### config.mk
export PLATFORM = ihp-sg13g2
export DESIGN_NAME = cpu_sequencer
export DESIGN_NICKNAME = d
export VERILOG_FILES = /design/src/rtl/cpu_pkg.sv /design/src/rtl/seq_run_ctl.sv /design/src/rtl/cpu_sequencer.sv
export SDC_FILE = /design/constraint.sdc
export NUM_CORES = 1
export LEC_CHECK = 0
export BUFFER_PORTS_ARGS = -buffer_cell sg13g2_buf_4
export CORE_AREA = 18 18 81 84
export DETAILED_ROUTE_END_ITERATION = 16
export DIE_AREA = 0 0 99 102
export GPL_TIMING_DRIVEN = 0
export PLACE_DENSITY = 0.41
export SLEW_MARGIN = 25
export SYNTH_ARGS = -nofsm -noshare
export SYNTH_HDL_FRONTEND = slang
export SYNTH_SLANG_ARGS = --single-unit
### constraint.sdc
create_clock -name clk -period 1.2 [get_ports clk]
set_input_delay 0.36 -clock clk [delete_from_list [all_inputs] [get_ports clk]]
set_output_delay 0.36 -clock clk [all_outputs]
set_load 0.01 [all_outputs]
### src/rtl/cpu_pkg.sv
// Shared encodings for the accumulator CPU control path: bus sources,
// opcodes, the sequencer control-state enum and a timing-state helper.
package cpu_pkg;

    localparam logic [2:0] BUS_ZERO = 3'd0;
    localparam logic [2:0] BUS_AR   = 3'd1;
    localparam logic [2:0] BUS_PC   = 3'd2;
    localparam logic [2:0] BUS_DR   = 3'd3;
    localparam logic [2:0] BUS_AC   = 3'd4;
    localparam logic [2:0] BUS_IR   = 3'd5;
    localparam logic [2:0] BUS_MEM  = 3'd7;

    localparam logic [2:0] OP_ALU0  = 3'd0;
    localparam logic [2:0] OP_ALU1  = 3'd1;
    localparam logic [2:0] OP_ALU2  = 3'd2;
    localparam logic [2:0] OP_ALU3  = 3'd3;
    localparam logic [2:0] OP_ALU4  = 3'd4;
    localparam logic [2:0] OP_STORE = 3'd5;
    localparam logic [2:0] OP_ALU6  = 3'd6;
    localparam logic [2:0] OP_HLT   = 3'd7;

    typedef enum logic [2:0] {
        ST_INIT   = 3'd0,
        ST_HALTED = 3'd1,
        ST_T0     = 3'd2,
        ST_T1     = 3'd3,
        ST_T2     = 3'd4,
        ST_T3     = 3'd5,
        ST_T4     = 3'd6,
        ST_T5     = 3'd7
    } ctl_state_e;

    // Timing states are laid out contiguously so the T index is an offset.
    function automatic logic [2:0] t_index(input ctl_state_e s);
        logic [2:0] raw;
        raw = s;
        if (s == ST_INIT || s == ST_HALTED) begin
            return 3'd0;
        end
        return raw - 3'd2;
    endfunction

endpackage

### src/rtl/seq_run_ctl.sv
// Run/halt/single-step bookkeeping: mode bit, stop-pending flag and the
// start/step/stop priority, producing go and halt-at-boundary decisions.
module seq_run_ctl
    import cpu_pkg::*;
(
    input  logic clk,
    input  logic reset,
    input  logic start,
    input  logic step,
    input  logic stop,
    input  logic in_halted,
    input  logic executing,
    input  logic instr_end,
    output logic go,
    output logic halt_at_end
);

    logic single_q, single_d;
    logic pend_q, pend_d;

    always_ff @(posedge clk or negedge reset) begin
        if (!reset) begin
            single_q <= 1'b0;
            pend_q   <= 1'b0;
        end else begin
            single_q <= single_d;
            pend_q   <= pend_d;
        end
    end

    always_comb begin
        single_d = single_q;
        pend_d   = pend_q;
        if (in_halted) begin
            pend_d = 1'b0;
            if (step) begin
                single_d = 1'b1;
            end else if (start) begin
                single_d = 1'b0;
            end
        end else if (executing) begin
            // start mid-instruction only matters when stepping: it switches to free-run
            if (start) begin
                single_d = 1'b0;
            end
            if (instr_end) begin
                pend_d = 1'b0;
            end else if (stop) begin
                pend_d = 1'b1;
            end
        end
    end

    assign go          = in_halted & (start | step);
    assign halt_at_end = (single_q & ~start) | pend_q | stop;

endmodule

### src/rtl/cpu_sequencer.sv
// Hardwired control sequencer: fetch/indirect/execute timing states, opcode
// decode and datapath strobes, with run/halt/single-step control.
module cpu_sequencer
    import cpu_pkg::*;
(
    input  logic       clk,
    input  logic       reset,
    input  logic [7:0] ir,
    input  logic       start,
    input  logic       step,
    input  logic       stop,
    output logic       load_ar,
    output logic       load_pc,
    output logic       inc_pc,
    output logic       clr_pc,
    output logic       load_dr,
    output logic       load_ac,
    output logic       load_ir,
    output logic [2:0] bus_sel,
    output logic [2:0] alu_op,
    output logic       read,
    output logic       write,
    output logic [2:0] t_state,
    output logic       halted,
    output logic       instr_done
);

    ctl_state_e state_q, state_d;
    logic [2:0] op;
    logic       ind;
    logic       instr_end;
    logic       in_halted;
    logic       executing;
    logic       go;
    logic       halt_at_end;
    logic       unused_addr;

    assign op          = ir[6:4];
    assign ind         = ir[7];
    assign unused_addr = ^ir[3:0];
    assign in_halted   = (state_q == ST_HALTED);
    assign executing   = (state_q != ST_INIT) && (state_q != ST_HALTED);
    assign instr_end   = ((state_q == ST_T3) && (op == OP_HLT))
                       || ((state_q == ST_T4) && (op == OP_STORE))
                       || (state_q == ST_T5);

    seq_run_ctl u_run_ctl (
        .clk         (clk),
        .reset       (reset),
        .start       (start),
        .step        (step),
        .stop        (stop),
        .in_halted   (in_halted),
        .executing   (executing),
        .instr_end   (instr_end),
        .go          (go),
        .halt_at_end (halt_at_end)
    );

    always_ff @(posedge clk or negedge reset) begin
        if (!reset) begin
            state_q <= ST_INIT;
        end else begin
            state_q <= state_d;
        end
    end

    always_comb begin
        state_d = state_q;
        case (state_q)
            ST_INIT:   state_d = ST_HALTED;
            ST_HALTED: state_d = go ? ST_T0 : ST_HALTED;
            ST_T0:     state_d = ST_T1;
            ST_T1:     state_d = ST_T2;
            ST_T2:     state_d = ST_T3;
            // HLT always parks, independent of run mode
            ST_T3:     state_d = (op == OP_HLT) ? ST_HALTED : ST_T4;
            ST_T4: begin
                if (op == OP_STORE) begin
                    state_d = halt_at_end ? ST_HALTED : ST_T0;
                end else begin
                    state_d = ST_T5;
                end
            end
            ST_T5:     state_d = halt_at_end ? ST_HALTED : ST_T0;
            default:   state_d = ST_INIT;
        endcase
    end

    always_comb begin
        load_ar = 1'b0;
        load_pc = 1'b0;
        inc_pc  = 1'b0;
        clr_pc  = 1'b0;
        load_dr = 1'b0;
        load_ac = 1'b0;
        load_ir = 1'b0;
        read    = 1'b0;
        write   = 1'b0;
        halted  = 1'b0;
        bus_sel = BUS_ZERO;
        case (state_q)
            ST_INIT:   clr_pc = 1'b1;
            ST_HALTED: halted = 1'b1;
            ST_T0: begin
                load_ar = 1'b1;
                bus_sel = BUS_PC;
            end
            ST_T1: begin
                read    = 1'b1;
                bus_sel = BUS_MEM;
                load_ir = 1'b1;
                inc_pc  = 1'b1;
            end
            ST_T2: begin
                load_ar = 1'b1;
                bus_sel = BUS_IR;
            end
            ST_T3: begin
                if (ind) begin
                    read    = 1'b1;
                    bus_sel = BUS_MEM;
                    load_ar = 1'b1;
                end
            end
            ST_T4: begin
                if (op == OP_STORE) begin
                    write   = 1'b1;
                    bus_sel = BUS_AC;
                end else begin
                    read    = 1'b1;
                    bus_sel = BUS_MEM;
                    load_dr = 1'b1;
                end
            end
            ST_T5:     load_ac = 1'b1;
            default: ;
        endcase
    end

    assign alu_op     = op;
    assign t_state    = t_index(state_q);
    assign instr_done = instr_end;

endmodule
==> results.json, run 1 <==
{
  "hold_viol": 0,
  "antenna_left": 0,
  "placed_cell_area_mm2": 0.001274,
  "insertion_delay_ns": 0.14,
  "wl_per_cell_um": 21.49,
  "synth.most_common_cell": "o21ai_1",
  "finClkSkew_ns": 0.0002131,
  "required_ns": 0.84,
  "core_mm2": 0.004010,
  "gr-total-overflow": 0,
  "area_growth_pct": 112.0,
  "timing.hold.ws_ns": 0.3043,
  "critPathArrivalTime_ns": 0.93,
  "dieHeight_um": 102,
  "path_max_fanout": 3,
  "worstSetupEndpointType": "output port",
  "dp_hpwl_um": 2038,
  "start_kind": "primary input",
  "route.detailed.drc": 0,
  "place.gp.congestion": 0.4955,
  "synth_area_leader_cell": "dfrbpq_1",
  "ios": 33,
  "clkTransAtPathRegs_ns": 0.04,
  "min_path_type": "reg -> reg",
  "antenna_found_initial": 0,
  "final_cell_area_mm2": 0.001823,
  "drive_above_1_share": 0.4701,
  "tns_ns": -0.2811,
  "grt_pass1_wl_um": 4500,
  "num-nets-final": 148,
  "cts-root-buf": "buf_2",
  "first_iter_violations": 60,
  "path_class": "in -> out",
  "cts_htree_levels": 1,
  "syn-num-nets": 84,
  "initial_core_util": 0.2145,
  "first_global_vias": 691,
  "die_x_um": 99,
  "report.final.slew_viol_count": 0,
  "totalWireLength_um": 2880,
  "syn_area_um2": 860.0,
  "ys_seq_area_frac": 0.2848,
  "crit_top_cell": "buf_1",
  "fanout_violations": 0,
  "tritoncts": "done",
  "p_leak_nw": 153.8,
  "worstPathCellList": "buf_16 > nand2_2 > buf_1 > buf_1 > nand2b_2 > a21oi_2 > buf_8",
  "cap_violations": 0,
  "rsz0062_at_grt": "yes",
  "finalPower_mw": 2.012,
  "p_per_area_mw_per_mm2": 1103,
  "nWellTaps": 0,
  "syn_avg_cell_area_um2": 12.11,
  "grt_max_degree": 9,
  "dpl_worst_slack_ns": -0.1744,
  "vias": 658,
  "violations": "setup timing",
  "io_buffers": 27,
  "rows": 17,
  "cts.sinks": 5,
  "synth_seq_cells": 5,
  "antenna_cells": 0,
  "synthTopCellsByCount": "9 x o21ai_1, 6 x inv_1, 6 x nor2_1",
  "placed_cells": 101,
  "num-fill-cells": 258,
  "dr.pass1.iters": 4,
  "synth.top_cell.area_share": 0.2848,
  "setup_ws_ns": -0.08979,
  "period_needed_ns": 1.290,
  "setup_viol": 5,
  "finalCritPeriodShare": 1.075,
  "fmax_ghz": 0.7753,
  "synthTopCellsByArea": "dfrbpq_1 28%, o21ai_1 9.5%, nor2_1 5.1%",
  "die_area_mm2": 0.01010,
  "ys.warnings.count": 1,
  "maxSlewHeadroom": 0.9363,
  "syn_inst": 71,
  "ir_drop_uv": 3128,
  "ys.flop_type": "dfrbpq_1",
  "stdcell_count": 134,
  "numCtsBuffers": 3,
  "cp_slowest_cell": "nand2b_2",
  "yosysUniqueCellTypes": 28,
  "clock_path_buffers": 2,
  "outcome": "finished, violations left",
  "track_usage": 0.04099,
  "viasPerCell": 4.910,
  "fin_util": 0.4548,
  "tightest_slew_ns": 0.1597,
  "crit_path_max_incr_delay_ns": 0.11
}
## routing by layer
layer   track usage  part of all wire  wire [um]
Metal2       0.1128              0.63       1825
Metal4            0             0.014         40
Metal3      0.05686              0.35       1006
Metal5            0            0.0024          7
## final timing paths
check,from,end,slack [ns],cells past startpoint
worst max-delay path,ir[4],instr_done,-0.09,7
worst min-delay path,u_run_ctl.single_q$_DFFE_PN0P_,u_run_ctl.single_q$_DFFE_PN0P_,0.30,2
worst max register to register,state_q[1]$_DFF_PN0_,state_q[0]$_DFF_PN0_,0.28,5
worst min register to register,u_run_ctl.single_q$_DFFE_PN0P_,u_run_ctl.single_q$_DFFE_PN0P_,0.30,2
max in group asynchronous,reset,u_run_ctl.single_q$_DFFE_PN0P_,0.77,1
min in group asynchronous,reset,u_run_ctl.pend_q$_DFFE_PN0P_,0.41,1
## timing repair
action | in CTS | in global routing
gates resized for setup | 30 | 16
setup buffers | 27 | 6
gates cloned | 0 | 0
setup endpoints to repair | 14 | 14
hold buffers | 0 | 0
hold endpoints to repair | 0 | 0
pin swaps | 12 | 10
## power by group
group,total [mW],switching (mW),internal (mW)
Clock,0.0938,0.0422,0.0515
Sequential,0.397,0.0418,0.355
Combinational,1.52,0.605,0.915
Total,2.01,0.689,1.32
## worst max-delay path: cells and delay by family
kind / cells / cell delay, ns
buffers and inverters: 4 / 0.30
and+or+nand+nor: 2 / 0.17
AOI/OAI and AO/OA: 1 / 0.10
## area by class of cell
| cell class | instances | area [um2] | share of cell area |
|---|---|---|---|
| Buffer | 7 | 85.28 | 0.04677 |
| Clock buffer | 3 | 27.22 | 0.01493 |
| Clock inverter | 1 | 5.443 | 0.002985 |
| Inverter | 7 | 52.62 | 0.02886 |
| Multi-Input combinational cell | 50 | 524.4 | 0.2876 |
| Sequential cell | 5 | 250.4 | 0.1373 |
| Tie cell | 1 | 7.258 | 0.003980 |
| Timing Repair Buffer | 60 | 870.9 | 0.4776 |
## cells in the final DEF (no fill, tap or decap)
cell | synthesis | final
buf_1 | 5 | 24
buf_4 | 1 | 20
buf_8 | 1 | 12
buf_2 | 1 | 11
o21ai_1 | 9 | 9
inv_1 | 6 | 6
nand2_2 | 2 | 4
nor2_1 | 6 | 4
nand2_1 | 5 | 3
or3_1 | 3 | 3
nand2b_1 | 3 | 3
a21oi_1 | 4 | 3
a22oi_1 | 3 | 3
buf_16 | 0 | 3
dfrbpq_2 | 0 | 3
nand3_1 | 2 | 2
nor2b_1 | 2 | 2
nor2_2 | 0 | 2
dfrbpq_1 | 5 | 2
inv_8 | 0 | 1
inv_2 | 1 | 1
nor2b_2 | 1 | 1
and2_2 | 0 | 1
nor3_2 | 0 | 1
nand4_1 | 1 | 1
or2_1 | 1 | 1
nor3_1 | 2 | 1
and3_1 | 1 | 1
a221oi_1 | 1 | 1
nor4_2 | 0 | 1
mux2_1 | 1 | 1
nand2b_2 | 1 | 1
a21oi_2 | 0 | 1
tielo | 1 | 1
## sequential cells by signal, indices dropped and copies added, names as in the netlist
name / cells
state_q: 3
u_run_ctl.pend_q: 1
u_run_ctl.single_q: 1
## cell families (layout without fill, tap and decap cells)
group	count (synthesis)	in the layout	share of synthesized area
and+or+nand+nor	32	32	0.3503
AOI/OAI and AO/OA	17	17	0.1919
buffers and inverters	15	78	0.1435
DFF	5	5	0.2848
other	1	1	0.008440
muxes	1	1	0.02110
No activity file was read; power rests on OpenSTA's default activity.
==> inputs of run 2 (changes only) <==
--- a/config.mk
+++ b/config.mk
@@ -10,7 +10,6 @@
 export DETAILED_ROUTE_END_ITERATION = 16
 export DIE_AREA = 0 0 99 102
 export GPL_TIMING_DRIVEN = 0
-export PLACE_DENSITY = 0.41
 export SLEW_MARGIN = 25
 export SYNTH_ARGS = -nofsm -noshare
 export SYNTH_HDL_FRONTEND = slang
==> results.json, run 2 (same netlist as run 1, synthesis figures left out) <==
{
  "outcome": "finished, violations left",
  "violations": "setup timing",
  "first_global_vias": 648,
  "initial_core_util": 0.2145,
  "num-nets-final": 148,
  "critPathArrivalTime_ns": 0.93,
  "tritoncts": "done",
  "hold_viol": 0,
  "hold_buffers": 0,
  "report.final.slew_viol_count": 0,
  "antenna_cells": 0,
  "wl_per_cell_um": 20.68,
  "pwr-share-seq": 0.200,
  "setup_viol": 7,
  "place.gp.congestion": 0.5284,
  "dieHeight_um": 102,
  "antenna_found_initial": 0,
  "layout_common_cells": "26 x buf_1, 19 x buf_4, 13 x buf_8",
  "intPower_mw": 1.282,
  "pwr-share-comb": 0.754,
  "ir_drop_uv": 6872,
  "core_mm2": 0.004010,
  "area_growth_pct": 106.5,
  "path_class": "in -> out",
  "track_usage": 0.04057,
  "start_kind": "primary input",
  "dpl_worst_slack_ns": -0.1629,
  "finalPower_mw": 1.979,
  "cts-root-buf": "buf_2",
  "rows": 17,
  "largest_reg_flops": 3,
  "nWellTaps": 0,
  "timing.hold.ws_ns": 0.3109,
  "required_ns": 0.84,
  "grt_pass1_wl_um": 4464,
  "finalCritPeriodShare": 1.072,
  "top_register": "state_q",
  "tightest_slew_ns": 0.1759,
  "insertion_delay_ns": 0.14,
  "clkTransAtPathRegs_ns": 0.04,
  "p_clk_frac": 0.046,
  "gr-total-overflow": 0,
  "worstSetupEndpointType": "output port",
  "fanout_violations": 0,
  "cts.sinks": 5,
  "ios": 33,
  "p_per_area_mw_per_mm2": 1114,
  "route.detailed.drc": 0,
  "fin_util": 0.4430,
  "numCtsBuffers": 3,
  "setup_ws_ns": -0.08675,
  "dr.pass1.iters": 4,
  "rsz0062_at_grt": "yes",
  "die_x_um": 99,
  "viasPerCell": 4.985,
  "path_max_fanout": 5,
  "netSwitchingPower_mw": 0.6970,
  "switching_share": 0.3522,
  "drive_above_1_share": 0.4403,
  "top_regs": "state_q (3), u_run_ctl.pend_q (1), u_run_ctl.single_q (1)",
  "grt_max_degree": 9,
  "p_leak_nw": 160.1,
  "min_path_type": "reg -> reg",
  "io_buffers": 27,
  "clock_path_buffers": 2,
  "cts_htree_levels": 1,
  "totalWireLength_um": 2771,
  "antenna_left": 0,
  "cap_violations": 0,
  "mostFrequentLayoutCell": "buf_1",
  "vias": 668,
  "finClkSkew_ns": 0.002193,
  "period_needed_ns": 1.287,
  "maxSlewHeadroom": 0.9299,
  "dp_hpwl_um": 1970,
  "tns_ns": -0.3636,
  "die_area_mm2": 0.01010,
  "fmax_ghz": 0.7772,
  "first_iter_violations": 76
}
==> run 2: what timing repair did <==
item | 4_1_cts | 5_1_grt
endpoints found under the setup margin | 13 | 12
setup buffers | 21 | 13
pin swaps | 9 | 7
gates resized for setup | 29 | 13
==> run 2: final cells by class <==
cell class / count / area [um2]
buffer: 7 / 85.28
inverter: 7 / 52.62
multi-input combinational: 50 / 508.0
tie: 1 / 7.258
sequential: 5 / 250.4
clock buffer: 3 / 27.22
clock inverter: 1 / 5.443
fill: 239 / 2234
timing repair buffer: 60 / 840.1
==> run 2: through the flow <==
stage	std cells	instance area (um2)
floorplan	71	860.0
global placement	98	1252
detailed placement	101	1274
CTS	125	1626
global route	134	1776
finish	134	1776
==> run 2: power groups by stage <==
stage	combinational, mW	clock (mW)	sequential [mW]
global route	1.62	0.106	0.401
detailed placement	0.961	0	0.393
finish	1.49	0.0904	0.396
floorplan	0.500	0	0.382
global placement	0.925	0	0.395
CTS	1.31	0.0929	0.396
==> run 2: critical path, stage by stage <==
cell     delay, ns
buf_16        0.05
nand2_2       0.05
buf_1         0.08
buf_8         0.08
nor4_1        0.16
buf_4         0.15
==> run 2: path summary, 6_finish.rpt <==
kind | from | endpoint | slack [ns] | depth (start not counted)
min reg2reg | u_run_ctl.single_q$_DFFE_PN0P_ | u_run_ctl.single_q$_DFFE_PN0P_ | 0.31 | 2
min in group asynchronous | reset | state_q[0]$_DFF_PN0_ | 0.41 | 1
max reg2reg | state_q[0]$_DFF_PN0_ | state_q[2]$_DFF_PN0_ | 0.15 | 10
max | ir[4] | write | -0.09 | 6
max in group asynchronous | reset | u_run_ctl.pend_q$_DFFE_PN0P_ | 0.76 | 1
min | u_run_ctl.single_q$_DFFE_PN0P_ | u_run_ctl.single_q$_DFFE_PN0P_ | 0.31 | 2
==> run 2: metal layers <==
layer | track usage | up-vias | wire length (um)
Metal3 | 0.05128 | 14 | 1017
Metal2 | 0.1180 | 291 | 1696
Metal5 | 0 | - | 0
Metal1 | - | 363 | -
Metal4 | 0 | 0 | 58
==> inputs of run 3 (changes only) <==
--- a/config.mk
+++ b/config.mk
@@ -10,6 +10,7 @@
 export DETAILED_ROUTE_END_ITERATION = 16
 export DIE_AREA = 0 0 99 102
 export GPL_TIMING_DRIVEN = 0
+export SETUP_SLACK_MARGIN = 0.15
 export SLEW_MARGIN = 25
 export SYNTH_ARGS = -nofsm -noshare
 export SYNTH_HDL_FRONTEND = slang
==> results.json, run 3 (same netlist as run 1, synthesis figures left out) <==
{
  "finalCritPeriodShare": 1.101,
  "path_max_fanout": 5,
  "ios": 33,
  "rrSetupSlack_ns": -0.04,
  "clock_path_buffers": 2,
  "antenna_found_initial": 0,
  "seqCellArea_um2": 248.6,
  "dr.pass1.iters": 4,
  "required_ns": 0.84,
  "dieHeight_um": 102,
  "antenna_left": 0,
  "first_global_vias": 686,
  "wl_per_cell_um": 21.56,
  "num-fill-cells": 235,
  "timing.hold.ws_ns": 0.2988,
  "stdcell_count": 140,
  "cap_violations": 0,
  "route.detailed.drc": 0,
  "fmax_ghz": 0.7566,
  "track_usage": 0.04161,
  "core_mm2": 0.004010,
  "final_cell_area_mm2": 0.001967,
  "cts.sinks": 5,
  "dp_hpwl_um": 1931,
  "finClkSkew_ns": 0.00009687,
  "outcome": "finished, violations left",
  "viasPerCell": 4.929,
  "tightest_slew_ns": 0.1700,
  "rsz0062_at_grt": "yes",
  "setup_viol": 11,
  "cts-root-buf": "buf_2",
  "report.final.slew_viol_count": 0,
  "top_register": "state_q",
  "grt_pass1_wl_um": 4564,
  "hold_buffers": 0,
  "critPathArrivalTime_ns": 0.96,
  "gr-total-overflow": 0,
  "clkTransAtPathRegs_ns": 0.04,
  "numCtsBuffers": 3,
  "die_x_um": 99,
  "worstSetupEndpointType": "output port",
  "multi_input_area_um2": 531.6,
  "min_path_type": "reg -> reg",
  "p_per_area_mw_per_mm2": 1151,
  "die_area_mm2": 0.01010,
  "period_needed_ns": 1.322,
  "totalWireLength_um": 3019,
  "hold_viol": 0,
  "grt_max_degree": 9,
  "finalPower_mw": 2.264,
  "io_buffers": 27,
  "ir_drop_uv": 7436,
  "tritoncts": "done",
  "largest_reg_flops": 3,
  "num-nets-final": 154,
  "drive_above_1_share": 0.4929,
  "rows": 17,
  "p_leak_nw": 151.7,
  "path_class": "in -> out",
  "maxSlewHeadroom": 0.9322,
  "tns_ns": -0.5936,
  "area_growth_pct": 128.7,
  "top_regs": "state_q (3), u_run_ctl.pend_q (1), u_run_ctl.single_q (1)",
  "layout_common_cells": "26 x buf_1, 19 x buf_8, 17 x buf_4",
  "antenna_cells": 0,
  "place.gp.congestion": 0.5258,
  "mostFrequentLayoutCell": "buf_1",
  "initial_core_util": 0.2145,
  "placed_cell_area_mm2": 0.001281,
  "placed_cells": 101,
  "nWellTaps": 0,
  "violations": "setup timing",
  "setup_ws_ns": -0.1217,
  "vias": 690,
  "start_kind": "primary input",
  "cts_htree_levels": 1,
  "fanout_violations": 0,
  "insertion_delay_ns": 0.14,
  "first_iter_violations": 57
}
## run 3: power by group
part           internal, mW  switching (mW)  total, mW
combinational          1.10           0.677       1.78
clock                0.0515          0.0440     0.0956
sequential            0.352          0.0342      0.386
## run 3: final cells by class
cell class | count | share of cell area
buffer | 8 | 0.04797
clock buffer | 3 | 0.01384
clock inverter | 1 | 0.002768
inverter | 7 | 0.02768
multi-input combinational | 50 | 0.2703
sequential | 5 | 0.1264
tie | 1 | 0.003690
timing repair buffer | 65 | 0.5074
## run 3: path summary, 6_finish.rpt
check	from	endpoint	cells past startpoint
min in group asynchronous	reset	state_q[2]$_DFF_PN0_	1
max in group asynchronous	reset	u_run_ctl.pend_q$_DFFE_PN0P_	1
worst min-delay path	u_run_ctl.single_q$_DFFE_PN0P_	u_run_ctl.single_q$_DFFE_PN0P_	2
worst max-delay path	ir[4]	instr_done	7
worst min register to register	u_run_ctl.single_q$_DFFE_PN0P_	u_run_ctl.single_q$_DFFE_PN0P_	2
worst max register to register	state_q[0]$_DFF_PN0_	u_run_ctl.single_q$_DFFE_PN0P_	13
## run 3: per-stage QoR
| step | setup WS (ns) | util |
|---|---|---|
| 2_1_floorplan | 0.01558 | - |
| 3_3_place_gp | -0.1652 | 0.3140 |
| 3_5_place_dp | -0.1718 | 0.3195 |
| 4_1_cts | -0.08597 | 0.4620 |
| 5_1_grt | -0.1641 | 0.4905 |
| 6_report | -0.1217 | 0.4905 |
## run 3: critical path, cell delays in order
cell      delay, ns
buf_16         0.05
nand2_2        0.05
buf_1          0.09
buf_8          0.09
nand2b_2       0.11
a21oi_2        0.11
buf_8          0.10
## run 3: repair_timing
item                       4_1_cts  5_1_grt
gates cloned                     0        0
setup buffers                   27        8
pin swaps                       12        9
resized for setup               49        9
setup endpoints to repair       16       17
## run 3: routing by layer
| metal | track usage | routed length, um |
|---|---|---|
| Metal2 | 0.1175 | 1868 |
| Metal4 | 0 | 73 |
| Metal3 | 0.05537 | 1076 |
| Metal5 | 0 | 0 |
